[config.mk]
export PLATFORM = asap7
export DESIGN_NAME = ex_operand_stage_flat
export DESIGN_NICKNAME = d
export VERILOG_FILES = /design/src/rtl/ex_operand_stage_if.sv /design/src/rtl/ex_operand_stage.sv /design/src/flat_wrapper.sv
export SDC_FILE = /design/constraint.sdc
export NUM_CORES = 1
export LEC_CHECK = 0
export ABC_AREA = 1
export ABC_CLOCK_PERIOD_IN_PS = 294
export BUFFER_PORTS_ARGS = -buffer_cell BUFx2_ASAP7_75t_R
export CAP_MARGIN = 20
export CORE_UTILIZATION = 54
export CORNER = TC
export DETAILED_ROUTE_END_ITERATION = 8
export MAX_ROUTING_LAYER = M5
export PLACE_DENSITY = 0.92
export REMOVE_ABC_BUFFERS = 1
export SLEW_MARGIN = 20
export SYNTH_ARGS = -nofsm -noshare
export SYNTH_HDL_FRONTEND = slang
export SYNTH_SLANG_ARGS = --single-unit
[constraint.sdc]
# times in ps, capacitances in fF
create_clock -name CLK -period 294 [get_ports CLK]
set_input_delay 14.7 -clock CLK [delete_from_list [all_inputs] [get_ports CLK]]
set_output_delay 14.7 -clock CLK [all_outputs]
set_load 2 [all_outputs]
[src/rtl/ex_operand_stage_if.sv]
// Handshake and operand bus between decode/forwarding sources and the EX operand stage.
// The stage uses the slave modport; the producer/consumer side uses master.
interface ex_operand_stage_if #(
  parameter int DW   = 32,
  parameter int CNTW = 16
);
  logic            in_valid;
  logic            in_ready;
  logic [DW-1:0]   rs_data;
  logic [DW-1:0]   rt_data;
  logic [4:0]      rs_idx;
  logic [4:0]      rt_idx;
  logic [15:0]     imm16;
  logic [4:0]      shamt;
  logic [1:0]      alusrc;
  logic            shift_sel;
  logic [3:0]      aluop_in;
  logic            wr_en_in;
  logic [4:0]      wr_idx_in;
  logic            exmem_wen;
  logic [4:0]      exmem_idx;
  logic [DW-1:0]   exmem_data;
  logic            memwb_wen;
  logic [4:0]      memwb_idx;
  logic [DW-1:0]   memwb_data;
  logic            flush;
  logic            out_valid;
  logic            out_ready;
  logic [DW-1:0]   porta;
  logic [DW-1:0]   portb;
  logic [DW-1:0]   store_data;
  logic [3:0]      aluop;
  logic            wr_en;
  logic [4:0]      wr_idx;
  logic [CNTW-1:0] stall_cnt;

  modport master (
    output in_valid, rs_data, rt_data, rs_idx, rt_idx, imm16, shamt, alusrc,
           shift_sel, aluop_in, wr_en_in, wr_idx_in, exmem_wen, exmem_idx,
           exmem_data, memwb_wen, memwb_idx, memwb_data, flush, out_ready,
    input  in_ready, out_valid, porta, portb, store_data, aluop, wr_en,
           wr_idx, stall_cnt
  );

  modport slave (
    input  in_valid, rs_data, rt_data, rs_idx, rt_idx, imm16, shamt, alusrc,
           shift_sel, aluop_in, wr_en_in, wr_idx_in, exmem_wen, exmem_idx,
           exmem_data, memwb_wen, memwb_idx, memwb_data, flush, out_ready,
    output in_ready, out_valid, porta, portb, store_data, aluop, wr_en,
           wr_idx, stall_cnt
  );
endinterface

[src/rtl/ex_operand_stage.sv]
// Operand-formation pipeline slot in front of the ALU: forwards rs/rt from EX/MEM and
// MEM/WB, builds porta/portb, and holds them stable under a valid/ready handshake.
module ex_operand_stage #(
  parameter int DW   = 32,
  parameter int CNTW = 16
) (
  input logic             CLK,
  input logic             RST,
  ex_operand_stage_if.slave bus
);

  localparam logic [0:0]      ST_EMPTY = 1'b0;
  localparam logic [0:0]      ST_FULL  = 1'b1;
  localparam logic [CNTW-1:0] CNT_MAX  = {CNTW{1'b1}};

  logic [0:0]      r_state;
  logic [DW-1:0]   r_porta;
  logic [DW-1:0]   r_portb;
  logic [DW-1:0]   r_store_data;
  logic [3:0]      r_aluop;
  logic            r_wr_en;
  logic [4:0]      r_wr_idx;
  logic [CNTW-1:0] r_stall_cnt;

  logic [0:0]      w_state_nx;
  logic            w_out_valid;
  logic            w_in_ready;
  logic            w_accept;
  logic [DW-1:0]   w_fwd_rs;
  logic [DW-1:0]   w_fwd_rt;
  logic [DW-1:0]   w_porta;
  logic [DW-1:0]   w_portb;

  // EX/MEM is the younger producer, so it takes priority; r0 is hardwired to zero.
  function automatic logic [DW-1:0] fwd_sel(
    input logic [4:0]    idx,
    input logic [DW-1:0] rf_data,
    input logic          ex_wen,
    input logic [4:0]    ex_idx,
    input logic [DW-1:0] ex_data,
    input logic          wb_wen,
    input logic [4:0]    wb_idx,
    input logic [DW-1:0] wb_data
  );
    logic [DW-1:0] v;
    if (idx == 5'd0) begin
      v = {DW{1'b0}};
    end else if (ex_wen && (ex_idx == idx)) begin
      v = ex_data;
    end else if (wb_wen && (wb_idx == idx)) begin
      v = wb_data;
    end else begin
      v = rf_data;
    end
    return v;
  endfunction

  assign w_out_valid = (r_state == ST_FULL);
  assign w_in_ready  = !w_out_valid || bus.out_ready;
  assign w_accept    = bus.in_valid && w_in_ready && !bus.flush;

  assign w_fwd_rs = fwd_sel(bus.rs_idx, bus.rs_data, bus.exmem_wen, bus.exmem_idx,
                            bus.exmem_data, bus.memwb_wen, bus.memwb_idx, bus.memwb_data);
  assign w_fwd_rt = fwd_sel(bus.rt_idx, bus.rt_data, bus.exmem_wen, bus.exmem_idx,
                            bus.exmem_data, bus.memwb_wen, bus.memwb_idx, bus.memwb_data);

  // Operand formation for the instruction being offered this cycle.
  always_comb begin
    w_porta = {DW{1'b0}};
    w_portb = {DW{1'b0}};
    if (bus.shift_sel) begin
      w_porta = {{(DW-5){1'b0}}, bus.shamt};
    end else begin
      w_porta = w_fwd_rs;
    end
    case (bus.alusrc)
      2'b00:   w_portb = w_fwd_rt;
      2'b01:   w_portb = {{(DW-16){bus.imm16[15]}}, bus.imm16};
      2'b10:   w_portb = {{(DW-16){1'b0}}, bus.imm16};
      2'b11:   w_portb = DW'({bus.imm16, 16'h0000});
      default: w_portb = {DW{1'b0}};
    endcase
  end

  // Slot occupancy: flush beats accept, accept beats consume (no bubble on replace).
  always_comb begin
    w_state_nx = r_state;
    case (r_state)
      ST_EMPTY: begin
        if (w_accept) begin
          w_state_nx = ST_FULL;
        end else begin
          w_state_nx = ST_EMPTY;
        end
      end
      ST_FULL: begin
        if (bus.flush) begin
          w_state_nx = ST_EMPTY;
        end else if (w_accept) begin
          w_state_nx = ST_FULL;
        end else if (bus.out_ready) begin
          w_state_nx = ST_EMPTY;
        end else begin
          w_state_nx = ST_FULL;
        end
      end
      default: w_state_nx = ST_EMPTY;
    endcase
  end

  // Slot state and payload; payload only moves on accept so it is frozen while stalled.
  always_ff @(posedge CLK) begin
    if (RST) begin
      r_state      <= ST_EMPTY;
      r_porta      <= {DW{1'b0}};
      r_portb      <= {DW{1'b0}};
      r_store_data <= {DW{1'b0}};
      r_aluop      <= 4'd0;
      r_wr_en      <= 1'b0;
      r_wr_idx     <= 5'd0;
    end else begin
      r_state <= w_state_nx;
      if (w_accept) begin
        r_porta      <= w_porta;
        r_portb      <= w_portb;
        r_store_data <= w_fwd_rt;
        r_aluop      <= bus.aluop_in;
        r_wr_en      <= bus.wr_en_in;
        r_wr_idx     <= bus.wr_idx_in;
      end
    end
  end

  // Back-pressure statistic; survives flush, saturates rather than wrapping.
  always_ff @(posedge CLK) begin
    if (RST) begin
      r_stall_cnt <= {CNTW{1'b0}};
    end else if (w_out_valid && !bus.out_ready && (r_stall_cnt != CNT_MAX)) begin
      r_stall_cnt <= r_stall_cnt + {{(CNTW-1){1'b0}}, 1'b1};
    end
  end

  assign bus.in_ready   = w_in_ready;
  assign bus.out_valid  = w_out_valid;
  assign bus.porta      = r_porta;
  assign bus.portb      = r_portb;
  assign bus.store_data = r_store_data;
  assign bus.aluop      = r_aluop;
  assign bus.wr_en      = r_wr_en;
  assign bus.wr_idx     = r_wr_idx;
  assign bus.stall_cnt  = r_stall_cnt;

endmodule

[src/flat_wrapper.sv]
// flat-port wrapper written by rule: the top's interface ports become plain ports
module ex_operand_stage_flat 
#(
  parameter int DW   = 32,
  parameter int CNTW = 16
)
  (CLK, RST, bus_in_valid, bus_rs_data, bus_rt_data, bus_rs_idx, bus_rt_idx, bus_imm16, bus_shamt, bus_alusrc, bus_shift_sel, bus_aluop_in, bus_wr_en_in, bus_wr_idx_in, bus_exmem_wen, bus_exmem_idx, bus_exmem_data, bus_memwb_wen, bus_memwb_idx, bus_memwb_data, bus_flush, bus_out_ready, bus_in_ready, bus_out_valid, bus_porta, bus_portb, bus_store_data, bus_aluop, bus_wr_en, bus_wr_idx, bus_stall_cnt);
  ex_operand_stage_if #(.DW(DW), .CNTW(CNTW)) bus_i ();
  input logic CLK;
  input logic RST;
  input wire logic [$bits(bus_i.in_valid)-1:0] bus_in_valid;
  input wire logic [$bits(bus_i.rs_data)-1:0] bus_rs_data;
  input wire logic [$bits(bus_i.rt_data)-1:0] bus_rt_data;
  input wire logic [$bits(bus_i.rs_idx)-1:0] bus_rs_idx;
  input wire logic [$bits(bus_i.rt_idx)-1:0] bus_rt_idx;
  input wire logic [$bits(bus_i.imm16)-1:0] bus_imm16;
  input wire logic [$bits(bus_i.shamt)-1:0] bus_shamt;
  input wire logic [$bits(bus_i.alusrc)-1:0] bus_alusrc;
  input wire logic [$bits(bus_i.shift_sel)-1:0] bus_shift_sel;
  input wire logic [$bits(bus_i.aluop_in)-1:0] bus_aluop_in;
  input wire logic [$bits(bus_i.wr_en_in)-1:0] bus_wr_en_in;
  input wire logic [$bits(bus_i.wr_idx_in)-1:0] bus_wr_idx_in;
  input wire logic [$bits(bus_i.exmem_wen)-1:0] bus_exmem_wen;
  input wire logic [$bits(bus_i.exmem_idx)-1:0] bus_exmem_idx;
  input wire logic [$bits(bus_i.exmem_data)-1:0] bus_exmem_data;
  input wire logic [$bits(bus_i.memwb_wen)-1:0] bus_memwb_wen;
  input wire logic [$bits(bus_i.memwb_idx)-1:0] bus_memwb_idx;
  input wire logic [$bits(bus_i.memwb_data)-1:0] bus_memwb_data;
  input wire logic [$bits(bus_i.flush)-1:0] bus_flush;
  input wire logic [$bits(bus_i.out_ready)-1:0] bus_out_ready;
  output wire logic [$bits(bus_i.in_ready)-1:0] bus_in_ready;
  output wire logic [$bits(bus_i.out_valid)-1:0] bus_out_valid;
  output wire logic [$bits(bus_i.porta)-1:0] bus_porta;
  output wire logic [$bits(bus_i.portb)-1:0] bus_portb;
  output wire logic [$bits(bus_i.store_data)-1:0] bus_store_data;
  output wire logic [$bits(bus_i.aluop)-1:0] bus_aluop;
  output wire logic [$bits(bus_i.wr_en)-1:0] bus_wr_en;
  output wire logic [$bits(bus_i.wr_idx)-1:0] bus_wr_idx;
  output wire logic [$bits(bus_i.stall_cnt)-1:0] bus_stall_cnt;
  assign bus_i.in_valid = bus_in_valid;
  assign bus_i.rs_data = bus_rs_data;
  assign bus_i.rt_data = bus_rt_data;
  assign bus_i.rs_idx = bus_rs_idx;
  assign bus_i.rt_idx = bus_rt_idx;
  assign bus_i.imm16 = bus_imm16;
  assign bus_i.shamt = bus_shamt;
  assign bus_i.alusrc = bus_alusrc;
  assign bus_i.shift_sel = bus_shift_sel;
  assign bus_i.aluop_in = bus_aluop_in;
  assign bus_i.wr_en_in = bus_wr_en_in;
  assign bus_i.wr_idx_in = bus_wr_idx_in;
  assign bus_i.exmem_wen = bus_exmem_wen;
  assign bus_i.exmem_idx = bus_exmem_idx;
  assign bus_i.exmem_data = bus_exmem_data;
  assign bus_i.memwb_wen = bus_memwb_wen;
  assign bus_i.memwb_idx = bus_memwb_idx;
  assign bus_i.memwb_data = bus_memwb_data;
  assign bus_i.flush = bus_flush;
  assign bus_i.out_ready = bus_out_ready;
  assign bus_in_ready = bus_i.in_ready;
  assign bus_out_valid = bus_i.out_valid;
  assign bus_porta = bus_i.porta;
  assign bus_portb = bus_i.portb;
  assign bus_store_data = bus_i.store_data;
  assign bus_aluop = bus_i.aluop;
  assign bus_wr_en = bus_i.wr_en;
  assign bus_wr_idx = bus_i.wr_idx;
  assign bus_stall_cnt = bus_i.stall_cnt;
  ex_operand_stage #(.DW(DW), .CNTW(CNTW)) u_core (.CLK(CLK), .RST(RST), .bus(bus_i));
endmodule
[asap7_excerpts/config.mk]
# Excerpt of asap7/config.mk
# The design's config.mk overrides what is set with ?=.
export DONT_USE_CELLS          = *x1p*_ASAP7* *xp*_ASAP7*
export DONT_USE_CELLS          += SDF* ICG*
export PLACE_DENSITY ?= 0.60
export MIN_ROUTING_LAYER       ?= M2
export MIN_CLK_ROUTING_LAYER   ?= M4
export MAX_ROUTING_LAYER       ?= M7
[asap7_excerpts/tech.lef]
# Excerpt of asap7/lef/asap7_tech_1x_201209.lef
LAYER M1
  TYPE ROUTING ;
  DIRECTION VERTICAL ;
  PITCH 0.036 ;
  WIDTH 0.018 ;
END M1
LAYER M2
  TYPE ROUTING ;
  DIRECTION HORIZONTAL ;
  WIDTH 0.018 ;
  PITCH 0.045 0.036 ;
END M2
LAYER M3
  TYPE ROUTING ;
  DIRECTION VERTICAL ;
  PITCH 0.036 ;
  WIDTH 0.018 ;
END M3
LAYER M4
  TYPE ROUTING ;
  DIRECTION HORIZONTAL ;
  PITCH 0.048 ;
  WIDTH 0.024 ;
END M4
LAYER M5
  TYPE ROUTING ;
  DIRECTION VERTICAL ;
  PITCH 0.048 ;
  WIDTH 0.024 ;
END M5
LAYER M6
  TYPE ROUTING ;
  DIRECTION HORIZONTAL ;
  PITCH 0.064 ;
  WIDTH 0.032 ;
END M6
LAYER M7
  TYPE ROUTING ;
  DIRECTION VERTICAL ;
  PITCH 0.064 ;
  WIDTH 0.032 ;
  TYPE ROUTING ;
  DIRECTION VERTICAL ;
END M7
# Excerpt of asap7/lef/asap7sc7p5t_28_R_1x_220121a.lef
SITE asap7sc7p5t
  CLASS CORE ;
  SIZE 0.054 BY 0.270 ;
END asap7sc7p5t
[asap7_excerpts/setRC.tcl]
# Excerpt of asap7/setRC.tcl
# Resistance in kohm and capacitance in fF, per um of wire. Final timing uses extracted values instead.
set_layer_rc -layer M2 -resistance 4.62311E-02 -capacitance 1.84542E-01
set_layer_rc -layer M3 -resistance 3.63251E-02 -capacitance 1.53955E-01
set_layer_rc -layer M4 -resistance 2.03083E-02 -capacitance 1.89434E-01
set_layer_rc -layer M5 -resistance 1.93005E-02 -capacitance 1.71593E-01
set_layer_rc -layer M6 -resistance 1.18619E-02 -capacitance 1.76146E-01
set_layer_rc -layer M7 -resistance 1.25311E-02 -capacitance 1.47030E-01
set_wire_rc -signal -resistance 3.23151E-02 -capacitance 1.73323E-01
set_wire_rc -clock -resistance 5.13971E-02 -capacitance 1.44549E-01
[asap7_excerpts/cells.lib]
/* Parts of the Liberty data used for synthesis and timing (excerpt, values as in the source). It
   holds, for a selection of cell families, the type with the most instances after synthesis (run
   1). Some cells of the worst setup path after layout (run 1) are included. Delay tables are given
   for some arcs of that path, cut to the rows and columns near its slews and loads. Units and
   nominal conditions, the same in each file, are given once. Other cells, attributes and tables are
   omitted. */
/* asap7/lib/NLDM/asap7sc7p5t_AO_RVT_TT_nldm_211120.lib.gz */
library (asap7sc7p5t_AO_RVT_TT_nldm_211120) {
  delay_model : table_lookup;
  capacitive_load_unit (1,ff);
  leakage_power_unit : "1pW";
  time_unit : "1ps";
  voltage_unit : "1V";
  input_threshold_pct_fall : 50;
  input_threshold_pct_rise : 50;
  nom_temperature : 25;
  nom_voltage : 0.7;
  output_threshold_pct_fall : 50;
  output_threshold_pct_rise : 50;
  slew_lower_threshold_pct_fall : 10;
  slew_lower_threshold_pct_rise : 10;
  slew_upper_threshold_pct_fall : 90;
  slew_upper_threshold_pct_rise : 90;
  operating_conditions (PVT_0P7V_25C) {
    process : 1;
    temperature : 25;
    voltage : 0.7;
  }
  lu_table_template (delay_template_7x7_x1) {
    variable_1 : input_net_transition;
    variable_2 : total_output_net_capacitance;
  }
  cell (AOI21x1_ASAP7_75t_R) {
    area : 0.11664;
    leakage_power () {
      value : 126.959;
    }
    pin (Y) {
      direction : output;
      function : "(!A1 * !B) + (!A2 * !B)";
      timing () {
        related_pin : "A1";
        timing_sense : negative_unate;
        timing_type : combinational;
        cell_fall (delay_template_7x7_x1) {
          index_1 ("10, 20, 40");
          index_2 ("0.36, 0.72, 1.44");
          values ( \
            "8.50124, 9.59464, 11.6793", \
            "10.8871, 12.3065, 14.8763", \
            "13.9507, 15.9235, 19.3821" \
          );
        }
      }
    }
    pin (A1) {
      direction : input;
      capacitance : 1.11252;
    }
    pin (A2) {
      direction : input;
      capacitance : 0.963289;
    }
    pin (B) {
      direction : input;
      capacitance : 1.13437;
    }
  }
}
/* asap7/lib/NLDM/asap7sc7p5t_INVBUF_RVT_TT_nldm_220122.lib.gz */
library (asap7sc7p5t_INVBUF_RVT_TT_nldm_211120) {
  lu_table_template (delay_template_7x7_x1) {
    variable_1 : input_net_transition;
    variable_2 : total_output_net_capacitance;
  }
  cell (BUFx2_ASAP7_75t_R) {
    area : 0.0729;
    pin (Y) {
      direction : output;
      function : "A";
      timing () {
        related_pin : "A";
        timing_sense : positive_unate;
        timing_type : combinational;
        cell_rise (delay_template_7x7_x1) {
          index_1 ("20, 40");
          index_2 ("1.44, 2.88, 5.76");
          values ( \
            "22.2077, 25.515, 31.5351", \
            "27.6291, 31.04, 37.1229" \
          );
        }
      }
    }
    pin (A) {
      direction : input;
      capacitance : 0.534279;
    }
  }
  cell (INVx1_ASAP7_75t_R) {
    area : 0.04374;
    leakage_power () {
      value : 51.1588;
    }
    pin (Y) {
      direction : output;
      function : "!A";
    }
    pin (A) {
      direction : input;
      capacitance : 0.619928;
    }
  }
}
/* asap7/lib/NLDM/asap7sc7p5t_OA_RVT_TT_nldm_211120.lib.gz */
library (asap7sc7p5t_OA_RVT_TT_nldm_211120) {
  cell (OAI21x1_ASAP7_75t_R) {
    area : 0.11664;
    leakage_power () {
      value : 140.085;
    }
    pin (Y) {
      direction : output;
      function : "(!A1 * !A2) + (!B)";
    }
    pin (A1) {
      direction : input;
      capacitance : 1.1124;
    }
    pin (A2) {
      direction : input;
      capacitance : 0.952497;
    }
    pin (B) {
      direction : input;
      capacitance : 1.25069;
    }
  }
}
/* asap7/lib/NLDM/asap7sc7p5t_SEQ_RVT_TT_nldm_220123.lib */
library (asap7sc7p5t_SEQ_RVT_TT_nldm_220123) {
  lu_table_template (delay_template_7x7) {
    variable_1 : input_net_transition;
    variable_2 : total_output_net_capacitance;
  }
  cell (DFFHQNx1_ASAP7_75t_R) {
    area : 0.2916;
    leakage_power () {
      value : 229.737;
    }
    pin (QN) {
      direction : output;
      function : "IQN";
      timing () {
        related_pin : "CLK";
        timing_sense : non_unate;
        timing_type : rising_edge;
        cell_rise (delay_template_7x7) {
          index_1 ("10, 20");
          index_2 ("1.44, 2.88");
          values ( \
            "53.4897, 61.4278", \
            "56.7494, 64.6866" \
          );
        }
      }
    }
    pin (CLK) {
      direction : input;
      capacitance : 0.474736;
    }
    pin (D) {
      direction : input;
      capacitance : 0.558822;
    }
    ff (IQN,IQNN) {
      clocked_on : "CLK";
      next_state : "!D";
    }
  }
}
/* asap7/lib/NLDM/asap7sc7p5t_SIMPLE_RVT_TT_nldm_211120.lib.gz */
library (asap7sc7p5t_SIMPLE_RVT_TT_nldm_211120) {
  lu_table_template (delay_template_7x7_x1) {
    variable_1 : input_net_transition;
    variable_2 : total_output_net_capacitance;
  }
  cell (NAND2x1_ASAP7_75t_R) {
    area : 0.08748;
    leakage_power () {
      value : 91.2355;
    }
    pin (Y) {
      direction : output;
      function : "(!A) + (!B)";
    }
    pin (A) {
      direction : input;
      capacitance : 0.990183;
    }
    pin (B) {
      direction : input;
      capacitance : 0.990331;
    }
  }
  cell (NOR2x2_ASAP7_75t_R) {
    area : 0.1458;
    pin (Y) {
      direction : output;
      function : "(!A * !B)";
      timing () {
        related_pin : "A";
        timing_sense : negative_unate;
        timing_type : combinational;
        cell_rise (delay_template_7x7_x1) {
          index_1 ("20, 40");
          index_2 ("1.44, 2.88, 5.76");
          values ( \
            "13.3093, 16.5588, 22.3175", \
            "16.4824, 20.3832, 27.1956" \
          );
        }
      }
    }
    pin (A) {
      direction : input;
      capacitance : 1.93079;
    }
    pin (B) {
      direction : input;
      capacitance : 2.05083;
    }
  }
}
=== The excerpt's cells in the synthesized netlist (run 1) ===
{| class="wikitable"
|+ Instances and area
! cell !! number !! total area (um^2)
|-
| AOI21x1 || 212 || 24.728
|-
| INVx1 || 211 || 9.229
|-
| DFFHQNx1 || 123 || 35.867
|-
| OAI21x1 || 106 || 12.364
|-
| NAND2x1 || 78 || 6.823
|-
| BUFx2 || 48 || 3.499
|-
| NOR2x2 || 8 || 1.166
|-
| types not in the excerpt (25) || 339 || 40.999
|-
| all cells || 1125 || 134.675
|}

=== Worst setup path after layout (run 1), arc by arc ===
With extracted wires. A load is pins plus wire; the timer also models wire resistance, so a delay can differ from the table's value at that load.

* Kind: reg2reg
* Clock arrival at the launching flip-flop: 82.6 ps

{| class="wikitable"
|+ Arcs
! cell !! pins !! edge in and out !! input wire delay (ps) !! slew at the input (ps) !! output load (fF) !! arc delay (ps)
|-
| DFFHQNx1 || CLK to QN || rise to rise || 0.0 || 14.0 || 2.65 || 61.3
|-
| NOR2x2 || A to Y || rise to fall || 0.2 || 35.5 || 2.67 || 20.1
|-
| NOR2x2 || A to Y || fall to rise || 0.2 || 20.2 || 3.94 || 18.5
|-
| INVx4 || A to Y || rise to fall || 0.5 || 23.6 || 2.98 || 10.3
|-
| BUFx24 || A to Y || fall to fall || 0.2 || 11.0 || 101.85 || 31.9
|-
| AOI21x1 || B to Y || fall to rise || 38.2 || 127.2 || 1.23 || 33.9
|-
| BUFx2 || A to Y || rise to rise || 0.2 || 39.7 || 1.62 || 27.9
|-
| AOI21x1 || A1 to Y || rise to fall || 0.3 || 12.4 || 0.78 || 10.4
|-
| BUFx2 || A to Y || fall to fall || 0.1 || 11.4 || 0.64 || 19.0
|-
| BUFx2 || A to Y || fall to fall || 0.0 || 7.0 || 1.09 || 18.4
|}

* Arrival time: 374.3 ps
* Data required time: 373.3 ps
* Setup slack: -1.0 ps

==> results of run 1 <==
## cells by family after synthesis
logic type / Yosys count / share of synthesized area (%)
AO/OA/AOI/OAI: 435 / 35.70
XOR/XNOR: 25 / 2.988
AND/OR/NAND/NOR: 240 / 21.99
buffers and inverters: 302 / 12.69
flip-flops: 123 / 26.63
## through the flow
| step | TNS [ps] | power (mW) | hold WS, ps | setup slack, ps | cells |
|---|---|---|---|---|---|
| after global routing | -11.51 | 1.694 | 1.348 | -6.446 | 1947 |
| after floorplan | -60154 | 0.7881 | 9.409 | -649.9 | 1043 |
| after global placement | 0 | 0.9140 | 42.18 | 27.21 | 1502 |
| final | -0.9807 | 1.668 | 1.942 | -0.9807 | 1947 |
| after CTS | 0 | 1.616 | -25.58 | 5.092 | 1842 |
| after detailed placement | 0 | 0.9188 | 42.18 | 21.92 | 1502 |
## worst max path at each step
stage / to / slack, ps / startpoint / cells after the start
4_1_cts: u_core.bus.porta[12]$_SDFFE_PP0P_ / 5 / u_core.bus.out_valid$_SDFF_PP0_ / 10
3_5_place_dp: u_core.bus.stall_cnt[4]$_SDFFE_PP0P_ / 22 / u_core.bus.stall_cnt[1]$_SDFFE_PP0P_ / 9
3_3_place_gp: u_core.bus.stall_cnt[4]$_SDFFE_PP0P_ / 27 / u_core.bus.stall_cnt[1]$_SDFFE_PP0P_ / 9
6_report: u_core.bus.porta[2]$_SDFFE_PP0P_ / -1 / u_core.bus.out_valid$_SDFF_PP0_ / 9
2_1_floorplan: u_core.bus.porta[10]$_SDFFE_PP0P_ / -650 / u_core.bus.out_valid$_SDFF_PP0_ / 7
5_1_grt: u_core.bus.porta[14]$_SDFFE_PP0P_ / -6 / u_core.bus.out_valid$_SDFF_PP0_ / 10
## power breakdown
part / internal [mW] / total [mW] / leakage, nW / switching (mW)
registers: 0.531 / 0.545 / 27.4 / 0.0141
logic: 0.217 / 0.478 / 139 / 0.261
clock network: 0.420 / 0.645 / 9.22 / 0.225
total: 1.17 / 1.67 / 175 / 0.500
## final cells by class
type | instances | area, um2
Clock buffer | 26 | 5.774
Clock inverter | 5 | 0.3937
Fill cell | 851 | 52.08
Inverter | 220 | 9.842
Multi-Input combinational cell | 700 | 81.78
Sequential cell | 123 | 35.87
Tap cell | 116 | 3.383
Timing Repair Buffer | 757 | 56.96
## timing repair
| action | 4_1_cts | 5_1_grt |
|---|---|---|
| endpoints found under the hold margin | 109 | 43 |
| hold buffers | 309 | 105 |
| setup endpoints to repair | 0 | 25 |
| resized for setup | 0 | 3 |
## layer usage
layer / track usage [%] / vias to the layer above
M6: - / 0
M1: - / 5024
M3: 35.90 / 1542
M2: 33.25 / 7090
M7: - / -
M5: 6.190 / 0
M4: 5.877 / 347
## cells in the mapped netlist (7+ instances only)
cell and instances:
AOI21x1 212, DFFHQNx1 123, NAND3x1 67, BUFx2 48, BUFx3 21, XNOR2x2 16
OA21x2 52, AO21x1 65, NOR2x1 21, NAND2x1 78, OAI21x1 106, NOR3x1 35
INVx2 7, INVx1 211, AND3x1 8, OR3x1 8, NOR2x2 8, XOR2x2 8
## flip-flops by register name (all words and copies together), names as in the netlist
name,flops
u_core.bus.aluop,4
u_core.bus.out_valid,1
u_core.bus.porta,32
u_core.bus.portb,32
u_core.bus.stall_cnt,16
u_core.bus.store_data,32
u_core.bus.wr_en,1
u_core.bus.wr_idx,5
## worst max-delay path: stages, from the launching register on
cell,delay [ps]
DFFHQNx1,61
NOR2x2,20
NOR2x2,19
INVx4,10
BUFx24,32
AOI21x1,34
BUFx2,28
AOI21x1,10
BUFx2,19
BUFx2,18
==> impl_metrics.toml, run 1 <==
[detailed_routing]
wl_m4_um = 773
first_iter_violations = 241
top_layer_used = "M5"
drc = 0
viasPerCell = 7.192
wl_m2_mm = 1.306
route.m3.wl_mm = 2.533
detail_route.wl_per_cell_um = 2.551
route.vias.total = 14000
drtAntennaViolNets = 0
drtPass1Iterations = 7
drt-total-wl_mm = 4.966

[synthesis]
yosys_warnings = 1
ys_ff_latch = 123
yosys.cell_types.count = 32
synth_area_um2 = 134.7
synth_top_area_share_pct = 26.63
avgSynthCellArea_um2 = 0.1197
synthCells = 1125
synth_area_leader_cell = "DFFHQNx1"
synth-async-reset-ratio_pct = 0
ys_top_cells_by_area = "DFFHQNx1 27%, AOI21x1 18%, OAI21x1 9.2%"
ys.flop_type = "DFFHQNx1"
yosysSeqAreaShare_pct = 26.63

[clock_tree]
cts_num_sinks = 123
clock_path_buffers = 2
numCtsBuffers = 17
cts_tree = "done"
cts_root_buffer = "BUFx4"
insertion_delay_ps = 84
ctsHtreeMaxLevel = 4
cts_setup_buffers = 0
clkTransAtPathRegs_ps = 15

[timing]
tightest_slew_ps = 183.7
finalClockSkew_ps = 5.267
clock.fmax_ghz = 3.390
setup_ws_ps = -0.9807
slew_headroom_pct = 42.60
drv_slew = 0
grt_setup_unrepaired = "true"
finalCritPeriodShare_pct = 100.3
setup_viol = 1
fin_crit_ps = 295.0
hold_violations = 0

[worst_setup_path]
end_kind = "flip-flop"
path_class = "flip-flop to flip-flop"
r2r_cells = 9
r2r-start = "u_core.bus.out_valid$_SDFF_PP0_"
reg2reg_slack_ps = -1
worstSetupStartpointType = "flip-flop"
cp.required_ps = 373
critPathMaxFanout = 111
critPathArrivalTime_ps = 374
timing.rr.end = "u_core.bus.porta[2]$_SDFFE_PP0P_"

[final_layout]
num_antenna_cells = 0
area_growth_pct = 44.05
design_area_um2 = 194.0
drive_gt1_share_pct = 48.99
layout_commonest_cell = "BUFx2"
fin_nets = 2008
most-common-layout-cells = "726 x BUFx2, 212 x AOI21x1, 210 x INVx1, 123 x DFFHQNx1, 106 x OAI21x1"
final_core_util_pct = 78.84

[global_routing]
grt_use_total_pct = 21.75
grt_max_degree = 112
grt_pass1_wl_mm = 6.769
overflow = 0
grt_pass1_vias = 13090

[power]
power.density_nw_per_um2 = 8600
peakVddDrop_mv = 4.685
p_leak_nw = 175.4

[placed_design]
postPlaceCellArea_um2 = 157.5
numPortBuffers = 312
gp_congestion = 0.6381
dp_hpwl_mm = 2.694

[floorplanning]
ioPinCount = 313
core-area_um2 = 246.1
die-area_um2 = 316.6
die_w_um = 17.79
die_height_um = 17.79
rows = 58
start_util_pct = 54.73

[worst_hold_path]
worstHoldPathType = "input pin to flip-flop"
hold_start = "bus_in_valid"
worstHoldPathCells = 6
hold_end = "u_core.bus.out_valid$_SDFF_PP0_"

[status]
violations = "negative setup slack"
status = "finished, violations left"

[flow_run]
drv_cap = 0
Note: power is estimated with default switching activity, not from simulation.
==> run 2, diff against run 1 <==
--- a/config.mk
+++ b/config.mk
@@ -9,11 +9,10 @@
 export ABC_CLOCK_PERIOD_IN_PS = 294
 export BUFFER_PORTS_ARGS = -buffer_cell BUFx2_ASAP7_75t_R
 export CAP_MARGIN = 20
-export CORE_UTILIZATION = 54
+export CORE_UTILIZATION = 25
 export CORNER = TC
 export DETAILED_ROUTE_END_ITERATION = 8
-export MAX_ROUTING_LAYER = M5
-export PLACE_DENSITY = 0.92
+export PLACE_DENSITY = 0.55
 export REMOVE_ABC_BUFFERS = 1
 export SLEW_MARGIN = 20
 export SYNTH_ARGS = -nofsm -noshare
==> impl_metrics.toml, run 2 (synthesis gave the netlist of run 1 again) <==
[power]
peakVddDrop_mv = 4.095
power.density_nw_per_um2 = 9377
switching_power_mw = 0.5361
power_mw = 1.884
pwr-share-seq_pct = 29.0
clkPwrFrac_pct = 45.7
p_comb_share_pct = 25.3
sw_frac_of_total_pct = 28.45
p_leak_nw = 183.8
internal_power_mw = 1.348

[timing]
tightest_slew_ps = 182.1
slew_headroom_pct = 43.10
clock.fmax_ghz = 3.588
finalClockSkew_ps = 5.614
drv_slew = 0
grt_setup_unrepaired = "false"
finalCritPeriodShare_pct = 94.80
hold_violations = 0
setup_viol = 0
fin_crit_ps = 278.7

[floorplanning]
rows = 85
core-area_um2 = 531.7
start_util_pct = 25.33
die-area_um2 = 635.5
die_height_um = 25.21
ioPinCount = 313
die_w_um = 25.21

[worst_setup_path]
end_kind = "flip-flop"
critPathArrivalTime_ps = 352
path_class = "flip-flop to flip-flop"
cpMaxStageDelayCell = "DFFHQNx1"
crit_chain = "NOR2x2 > NOR2x2 > INVx4 > BUFx24 > OR3x1 > OA21x2 > AOI21x1 > BUFx2"
critPathMaxFanout = 70
crit_path_max_incr_delay_ps = 61
worstSetupStartpointType = "flip-flop"
cp_common_cell = "NOR2x2"
cp.required_ps = 368

[placed_design]
gp_congestion = 0.5532
dp_hpwl_mm = 3.234
numPortBuffers = 312
postPlaceCellArea_um2 = 160.8

[global_routing]
overflow = 0
grt_pass1_vias = 12320
grt_pass1_wl_mm = 6.768
grt_use_total_pct = 8.660
grt_max_degree = 71

[clock_tree]
clock_path_buffers = 2
cts_setup_buffers = 0
cts_root_buffer = "BUFx8"
insertion_delay_ps = 79
ctsHtreeMaxLevel = 4
clkTransAtPathRegs_ps = 13
numCtsBuffers = 17
cts_tree = "done"
cts_num_sinks = 123

[detailed_routing]
wl_m4_um = 481
drtAntennaViolNets = 0
drc = 0
drtPass1Iterations = 4
detail_route.wl_per_cell_um = 2.254
first_iter_violations = 90
wl_m2_mm = 1.823
route.m3.wl_mm = 2.102
viasPerCell = 6.477
drt-total-wl_mm = 4.573
route.vias.total = 13140

[final_layout]
drive_gt1_share_pct = 49.76
most-common-layout-cells = "744 x BUFx2, 212 x AOI21x1, 210 x INVx1, 123 x DFFHQNx1, 106 x OAI21x1"
num_antenna_cells = 0
fin_nets = 2035
regArea_um2 = 35.87
multi_input_area_um2 = 81.78
design_area_um2 = 201.0
area_growth_pct = 49.23
nFillCells = 2556
layout_commonest_cell = "BUFx2"

[flow_run]
drv_cap = 0

[worst_hold_path]
worstHoldPathType = "input pin to flip-flop"

[status]
status = "finished clean"
==> run 2: cell count changes in the layout (fill, tap and decap cells not counted), moves of 2 or more <==
cell / previous run / this run
BUFx10: 24 / 5
BUFx16f: 0 / 16
BUFx2: 726 / 744
BUFx24: 4 / 7
BUFx6f: 10 / 17
INVx3: 5 / 2
INVx5: 1 / 3
INVx6: 0 / 2
==> run 2: power by group through the flow <==
| stage | logic (mW) | registers [mW] | clock network [mW] |
|---|---|---|---|
| 5_1_grt | 0.500 | 0.547 | 0.890 |
| 2_1_floorplan | 0.231 | 0.557 | 0 |
| 3_5_place_dp | 0.374 | 0.559 | 0 |
| 3_3_place_gp | 0.373 | 0.559 | 0 |
| 4_1_cts | 0.450 | 0.546 | 0.870 |
| 6_report | 0.477 | 0.546 | 0.862 |
==> run 2: worst max-delay path, delay by kind of cell, from the launching register on <==
family	cells	cell delay, ps
compound gates	2	30
simple gates	3	85
buf+inv	3	67
flops	1	61
==> run 2: worst paths after layout <==
| kind | from | to | cells after the start | slack [ps] |
|---|---|---|---|---|
| max reg2reg | u_core.bus.out_valid$_SDFF_PP0_ | u_core.bus.portb[12]$_SDFFE_PP0P_ | 8 | 15 |
| max | u_core.bus.out_valid$_SDFF_PP0_ | u_core.bus.portb[12]$_SDFFE_PP0P_ | 8 | 15 |
| min | bus_exmem_data[28] | u_core.bus.porta[28]$_SDFFE_PP0P_ | 7 | 2 |
| min reg2reg | u_core.bus.stall_cnt[4]$_SDFFE_PP0P_ | u_core.bus.stall_cnt[4]$_SDFFE_PP0P_ | 1 | 65 |
==> run 2: timing repair <==
action,CTS,global route
hold endpoints to repair,110,52
setup endpoints to repair,0,4
hold buffers,321,112
gates resized for setup,0,1
==> run 2: stage by stage <==
stage / hold WS (ps) / instances / setup TNS [ps] / worst slack (ps) / util, %
after CTS: -25.05 / 1917 / 0 / 2.878 / 36.25
after detailed placement: 40.85 / 1564 / 0 / 25.61 / 30.25
after global routing: 1.306 / 2029 / 0 / 7.488 / 37.80
after global placement: 41.29 / 1564 / 0 / 29.57 / 30.25
after floorplan: 9.409 / 1043 / -60154 / -649.9 / -
final: 2.015 / 2029 / 0 / 15.28 / 37.80
==> run 2: area by class of cell <==
class / instances / share of cell area, %
multi-input cells: 700 / 40.69
repair buffers: 784 / 29.86
flip-flops and latches: 123 / 17.85
inverters: 220 / 4.897
clock buffers: 26 / 3.932
well taps: 170 / 2.467
clock inverters: 6 / 0.3047
==> run 2: per-layer routing <==
metal / GRT usage [%] / part of all wire [%]
M7: 0 / 0
M6: 0 / 0
M5: 2.634 / 3.6
M4: 3.532 / 11
M3: 16.22 / 46
M2: 20.01 / 40
